## src/rtl/mult_pkg.sv

```systemverilog
// Shared types and helpers for the iterative shift-add multiplier.
package mult_pkg;

   typedef enum logic [1:0] {
      IDLE = 2'd0,
      CALC = 2'd1,
      DONE = 2'd2
   } state_t;

   // Counter must be able to hold the value WIDTH itself.
   function automatic int cnt_width(input int width);
      return $clog2(width + 1);
   endfunction

endpackage

```

## src/rtl/seq_multiplier.sv

```systemverilog
// Iterative shift-add multiplier, WIDTH cycles per product, valid/ready on both
// sides, signed or unsigned mode captured with the operands.
module seq_multiplier
   import mult_pkg::*;
#(
   parameter int WIDTH = 8
) (
   input  logic                 clk,
   input  logic                 rst_n,
   input  logic                 in_valid,
   output logic                 in_ready,
   input  logic [WIDTH-1:0]     a,
   input  logic [WIDTH-1:0]     b,
   input  logic                 is_signed,
   output logic                 out_valid,
   input  logic                 out_ready,
   output logic [2*WIDTH-1:0]   product
);

   localparam int PW = 2 * WIDTH;
   localparam int CW = cnt_width(WIDTH);
   localparam logic [CW-1:0] LAST_CNT = CW'(WIDTH - 1);

   state_t          state_q;
   logic            in_ready_q;
   logic            out_valid_q;
   logic [WIDTH-1:0] mag_a_q;
   logic [WIDTH-1:0] mag_b_q;
   logic            neg_q;
   logic [PW-1:0]   acc_q;
   logic [PW-1:0]   product_q;
   logic [CW-1:0]   cnt_q;

   logic            accept_s;
   logic            last_s;
   logic [WIDTH-1:0] mag_a_d;
   logic [WIDTH-1:0] mag_b_d;
   logic            neg_d;
   logic [WIDTH:0]  sum_d;
   logic [PW-1:0]   acc_d;
   logic [PW-1:0]   product_d;

   // Next-state datapath values: operand magnitudes, one accumulate/shift step, sign fix-up.
   always_comb begin
      accept_s  = in_valid & in_ready_q;
      last_s    = (cnt_q == LAST_CNT);
      mag_a_d   = (is_signed && a[WIDTH-1]) ? (~a + WIDTH'(1)) : a;
      mag_b_d   = (is_signed && b[WIDTH-1]) ? (~b + WIDTH'(1)) : b;
      neg_d     = is_signed & (a[WIDTH-1] ^ b[WIDTH-1]);
      sum_d     = mag_b_q[0] ? ({1'b0, acc_q[PW-1:WIDTH]} + {1'b0, mag_a_q})
                             : {1'b0, acc_q[PW-1:WIDTH]};
      // The carry out of the upper half lands in the MSB after the shift.
      acc_d     = PW'({sum_d, acc_q[WIDTH-1:0]} >> 1'b1);
      product_d = neg_q ? (~acc_d + PW'(1)) : acc_d;
   end

   // Control FSM with registered handshake outputs.
   always_ff @(posedge clk) begin
      if (!rst_n) begin
         state_q     <= IDLE;
         in_ready_q  <= 1'b1;
         out_valid_q <= 1'b0;
      end else begin
         case (state_q)
            IDLE: begin
               if (accept_s) begin
                  state_q    <= CALC;
                  in_ready_q <= 1'b0;
               end
            end
            CALC: begin
               if (last_s) begin
                  state_q     <= DONE;
                  out_valid_q <= 1'b1;
               end
            end
            DONE: begin
               if (out_ready) begin
                  state_q     <= IDLE;
                  out_valid_q <= 1'b0;
                  in_ready_q  <= 1'b1;
               end
            end
            default: begin
               state_q     <= IDLE;
               in_ready_q  <= 1'b1;
               out_valid_q <= 1'b0;
            end
         endcase
      end
   end

   // Operand capture, accumulate/shift iterations and result register.
   always_ff @(posedge clk) begin
      if (!rst_n) begin
         mag_a_q   <= '0;
         mag_b_q   <= '0;
         neg_q     <= 1'b0;
         acc_q     <= '0;
         cnt_q     <= '0;
         product_q <= '0;
      end else begin
         case (state_q)
            IDLE: begin
               if (accept_s) begin
                  mag_a_q <= mag_a_d;
                  mag_b_q <= mag_b_d;
                  neg_q   <= neg_d;
                  acc_q   <= '0;
                  cnt_q   <= '0;
               end
            end
            CALC: begin
               acc_q   <= acc_d;
               mag_b_q <= mag_b_q >> 1'b1;
               cnt_q   <= cnt_q + CW'(1);
               if (last_s) begin
                  product_q <= product_d;
               end
            end
            DONE: begin
               product_q <= product_q;
            end
            default: begin
               acc_q <= '0;
               cnt_q <= '0;
            end
         endcase
      end
   end

   assign in_ready  = in_ready_q;
   assign out_valid = out_valid_q;
   assign product   = product_q;

endmodule
```

## config.mk

```make
export PLATFORM = ihp-sg13g2
export DESIGN_NAME = seq_multiplier
export DESIGN_NICKNAME = d
export VERILOG_FILES = /design/src/rtl/mult_pkg.sv /design/src/rtl/seq_multiplier.sv
export SDC_FILE = /design/constraint.sdc
export NUM_CORES = 1
export LEC_CHECK = 0
export BUFFER_PORTS_ARGS = -buffer_cell sg13g2_buf_2
export CORE_MARGIN = 35
export CORE_UTILIZATION = 42
export DETAILED_ROUTE_END_ITERATION = 10
export HOLD_SLACK_MARGIN = 0.1
export PLACE_DENSITY = 0.69
export SLEW_MARGIN = 30
export SYNTH_ARGS = -nofsm -noshare
export SYNTH_HDL_FRONTEND = slang
export SYNTH_SLANG_ARGS = --single-unit
```

## constraint.sdc

```tcl
create_clock -name clk -period 2.2 [get_ports clk]
set_input_delay 0.11 -clock clk [delete_from_list [all_inputs] [get_ports clk]]
set_output_delay 0.11 -clock clk [all_outputs]
set_load 0.01 [all_outputs]
```

### Yosys cells after proc, flatten, opt, wreduce, memory -nomap -nowiden

Cells that the tools add are included.

* register bits after elaboration: 57
* logic and storage cells: 60
* bits of input ports: 21

* mux-type cells: 20
* add/subtract/negate cells: 5
* reduce and logical (&&, ||, !) cells: 11
* bitwise logic cells: 9
* eq/ne operators: 6

Operators by type and width (count)
* $pmux W16 S3: 1
* $mux W16: 2
* $mux W8: 3
* $add A16 B1 Y16 const B: 1
* $add A8 B1 Y8 const B: 2
* $not A16 Y16: 1
* $not A8 Y8: 2
* $pmux W8 S2: 1
* $pmux W4 S3: 1
* $add A8 B8 Y9: 1
* $mux W9: 1
* $reduce_and A3 Y1: 3
* $reduce_and A2 Y1: 4
* $mux W2: 3
* $ne A2 B2 Y1 const B: 3
* $pmux W1 S3: 2
* $pmux W2 S3: 1
* $add A4 B1 Y4 const B: 1
* $eq A4 B3 Y1 const B: 1
* $mux W1: 4
* $mux W4: 1
* $not A1 Y1: 3
* $and A1 B1 Y1: 2
* $eq A2 B1 Y1 const B: 1
* 5 further kinds: 6

### Longest topological paths before layout

* word-level depth: 5
* mapped depth: 13
* gate-level depth less buffers: 10

### Least setup slack after synthesis

OpenSTA, ideal clock, no wires.

* kind: register to register
* start: reg acc_q[9]
* end: reg product_q[15] (netlist: product[15])
* library setup time: 0.119 ns
* setup slack: 0.410 ns
* clock period less this slack: 1.790 ns
* arrival: 1.671 ns
* stages on the path, launching flop included: 13
* path through: dfrbpq_1 -> buf_8 -> or2_1 -> a221oi_1 -> buf_2 -> o21ai_1 -> a221oi_1 -> nand3_1 -> xnor2_1 -> or3_1 -> a21oi_1 -> or4_1 -> a21o_1

* cells in the longest elaborated chain, start to end: 5

Ends and longest elaborated chain
* start, declared: line seq_multiplier.sv:30 `logic [PW-1:0] acc_q;`
* start signal, assigned: line seq_multiplier.sv:99 `acc_q <= '0;`
* start signal, assigned: line seq_multiplier.sv:109 `acc_q <= '0;`
* start signal, assigned: line seq_multiplier.sv:114 `acc_q <= acc_d;`
* $add A8 B8 Y9: line seq_multiplier.sv:50 `sum_d = mag_b_q[0] ? ({1'b0, acc_q[PW-1:WIDTH]} + {1'b0, mag_a_q})`
* $mux W9 (*): line seq_multiplier.sv:50
* $not A16 Y16: line seq_multiplier.sv:54 `product_d = neg_q ? (~acc_d + PW'(1)) : acc_d;`
* $add A16 B1 Y16: line seq_multiplier.sv:54
* $mux W16 (*): line seq_multiplier.sv:54
* end signal, assigned: line seq_multiplier.sv:118 `product_q <= product_d;`
* end signal, assigned: line seq_multiplier.sv:122 `product_q <= product_q;`
* end, declared: line seq_multiplier.sv:31 `logic [PW-1:0] product_q;`

Every way passes the cells marked *; elsewhere a longest branch is shown, timed or not.
A chain may end at the register's enable or synchronous reset.

### Final worst setup path

Same ends and word-level chain as after synthesis.

==> out/metrics.cfg <==
[synthesis]
synth-xor-area-share_pct=7.876
synth_area_leaders=dfrbpq_1, nor2_1, o21ai_1, xnor2_1, a21oi_1
synth.top_cell.area_share_pct=43.78
ys_ff_latch=56
synth_area_leader_cell=dfrbpq_1
synth_cell_type_count=29
yosys.area_share.simple_pct=24.99
netlist_instances=436
ys_seq_area_share_pct=43.78
synth-compound-area-share_pct=16.38
ys.flop_type=dfrbpq_1
synth.area.mux_share_pct=0.8687
avgSynthCellArea_um2=14.37
synth_area_um2=6267
yosysWarningCount=1
synth_comb_area_leader=simple AND/OR/NAND/NOR gates

[global_routing]
grt_pass1_wl_um=18640
track_usage_pct=4.304
grt_overflow=0
first_global_vias=3085
antenna_found_initial=0
grt_max_degree=9

[critical_path]
end_kind=flip-flop
cp.arrival_ps=2180
path_cells=or2_1 -> a221oi_1 -> nor2_1 -> a221oi_1 -> nand3_1 -> xnor2_1 -> or3_1 -> a21oi_1 -> or4_1 -> a21o_1
crit_top_cell=a221oi_1
start_kind=flip-flop
slowest_stage=a221oi_1
crit_fanout=6
path_buf_inv=0
crit_family=simple AND/OR/NAND/NOR gates
slowest_delay_ps=320
cp.required_ps=2320
worstSetupPathType=flip-flop to flip-flop

[flow_run]
cap_violations=0

[pwr]
p_leak_nw=465.8
vdd_drop_max_v=0.002293
powerDensity_nw_per_um2=273.6

[layout]
utilization_pct=49.99
syn2layout_area_growth_pct=13.95
final_area_um2=7141
final_layout_size_suffix_gt1_share_pct=9.462
final_cells=539
fin_nets=562
antennaDiodeCount=0

[floorplanning]
row_count=31
core_area_um2=14290
start_util_pct=43.87
io_pins=39
dieArea_um2=36920
nWellTaps=0
die_y_um=192.2
die_w_um=192.2

[route]
routed_wl_um=11660
wl_metal3_um=4383
postRouteAntennaNets=0
vias_per_cell=5.575
first_iter_violations=165
highest_layer=Metal4
route.metal4.wl_um=395
drt_pass1_iterations=4
post_drt_wl_per_cell_um=21.64
drc=0
wl_metal2_um=6884
vias=3005

[sta]
hold_viol=0
slew_headroom_pct=85.34
fin_skew_ps=5.026
hold_ws_ps=146.9
final-max-slew-violation-count=0
setup-violations-final=0
period_minus_slack_ps=2061
finalSetupTns_ps=0
post-route-period-util_pct=93.70
drv_fanout=0
max_clock_freq_mhz=485.1
tightest_slew_ps=367.5

[place]
port-buffer-count=38
numPlacedInstances=523
place.gp.congestion=0.4745
placed_area_um2=6933
hpwl_um=9371

[clock_tree]
clock_sinks=56
cts_buffers=9
cts_tree=built
cts_buffer_depth=2
clk_latency_ps=230
cts.htree.levels=3
clkTransAtPathRegs_ps=50
root_buffer=buf_4
cts_resized=0

[status]
outcome=finished, final reports clean

[min_path]
worstHoldPathType=input pin to flip-flop

-- power by group --
group	internal, mW	switching, mW	total [mW]
sequential	1.40	0.0185	1.42
combinational	0.0644	0.106	0.171
clock	0.151	0.209	0.361
-- final cells by class --
type                    count  area [µm²]
clock buffers               9       130.6
inverters                  17       92.53
multi-input cells         328        3141
tie cells                  56       406.4
fillers                   878        7145
flip-flops and latches     56        2743
repair buffers             73       627.8
-- kinds of logic after synthesis --
logic type,count (synthesis)
DFF,56
buffers and inverters,51
AOI/OAI and AO/OA,104
muxes,3
other,1
and+or+nand+nor,187
xor gates and xnor gates,34
-- cells in the final DEF, fill, tap and decap left out, drive strengths merged --
| cell | Yosys | layout |
|---|---|---|
| xor2 | 10 | 10 |
| nor2b | 14 | 14 |
| dlygate4sd3 | 0 | 2 |
| nand4 | 1 | 1 |
| or2 | 8 | 8 |
| a21oi | 34 | 34 |
| or3 | 5 | 5 |
| xnor2 | 24 | 24 |
| inv | 17 | 17 |
| tiehi | 1 | 56 |
| nand2 | 32 | 32 |
| o21ai | 39 | 39 |
| a21o | 3 | 3 |
| dfrbpq | 56 | 56 |
| nand3 | 10 | 10 |
| nor4 | 3 | 3 |
| a22oi | 22 | 22 |
| nand3b | 3 | 3 |
| nor3 | 13 | 13 |
| buf | 34 | 80 |
| or4 | 1 | 1 |
| a221oi | 6 | 6 |
| nand2b | 7 | 7 |
| mux2 | 3 | 3 |
| and3 | 5 | 5 |
| and2 | 10 | 10 |
| nor2 | 75 | 75 |
-- routing by layer --
metal,vias to the layer above,global-route usage [%]
Metal1,1661,-
Metal2,1290,11.57
Metal4,0,0
Metal3,54,6.216
Metal5,-,0
-- path summary, 6_finish.rpt --
path | slack (ps) | end | cells after the start | start
max | 140 | product[15] | 10 | acc_q[9]
min | 150 | mag_b_q[0] | 5 | b[0]
max reg2reg | 140 | product[15] | 10 | acc_q[9]
min reg2reg | 310 | product[14] | 2 | product[14]
-- registers in the layout (all words and copies together), names as in the netlist --
register / count
mag_a_q: 8
product: 16
out_valid: 1
cnt_q: 4
neg_q: 1
mag_b_q: 8
state_q: 2
in_ready: 1
acc_q: 15
-- worst register-to-register path, stage delays in order (launching register included) --
cell and delay (ps):
dfrbpq_1 230, or2_1 130, a221oi_1 320, nor2_1 150, a221oi_1 240, nand3_1 150
xnor2_1 230, or3_1 140, a21oi_1 60, or4_1 210, a21o_1 110
-- per-stage QoR --
step                      total power [mW]  worst slack (ps)
after detailed placement             1.608             112.4
after floorplan                      1.557             410.2
final                                1.954             138.6
after CTS                            1.970             105.4
after global placement               1.604             242.5
after global routing                 2.027            -11.72
-- synth_stat cells (all sizes together), types with 3 or more instances --
| master | instances |
|---|---|
| mux2 | 3 |
| and3 | 5 |
| nor2 | 75 |
| a221oi | 6 |
| nand2b | 7 |
| nor3 | 13 |
| a22oi | 22 |
| nor2b | 14 |
| dfrbpq | 56 |
| inv | 17 |
| xor2 | 10 |
| or3 | 5 |
| buf | 34 |
| nand3b | 3 |
| nor4 | 3 |
| xnor2 | 24 |
| a21o | 3 |
| and2 | 10 |
| nand3 | 10 |
| nand2 | 32 |
| a21oi | 34 |
| or2 | 8 |
| o21ai | 39 |
-- what timing repair did --
item                       4_1_cts  5_1_grt
setup endpoints to repair        0        2
hold endpoints to repair         4        0
hold buffers                     2        0
setup buffers                    0        5
Note: power is estimated with default switching activity, not from simulation.
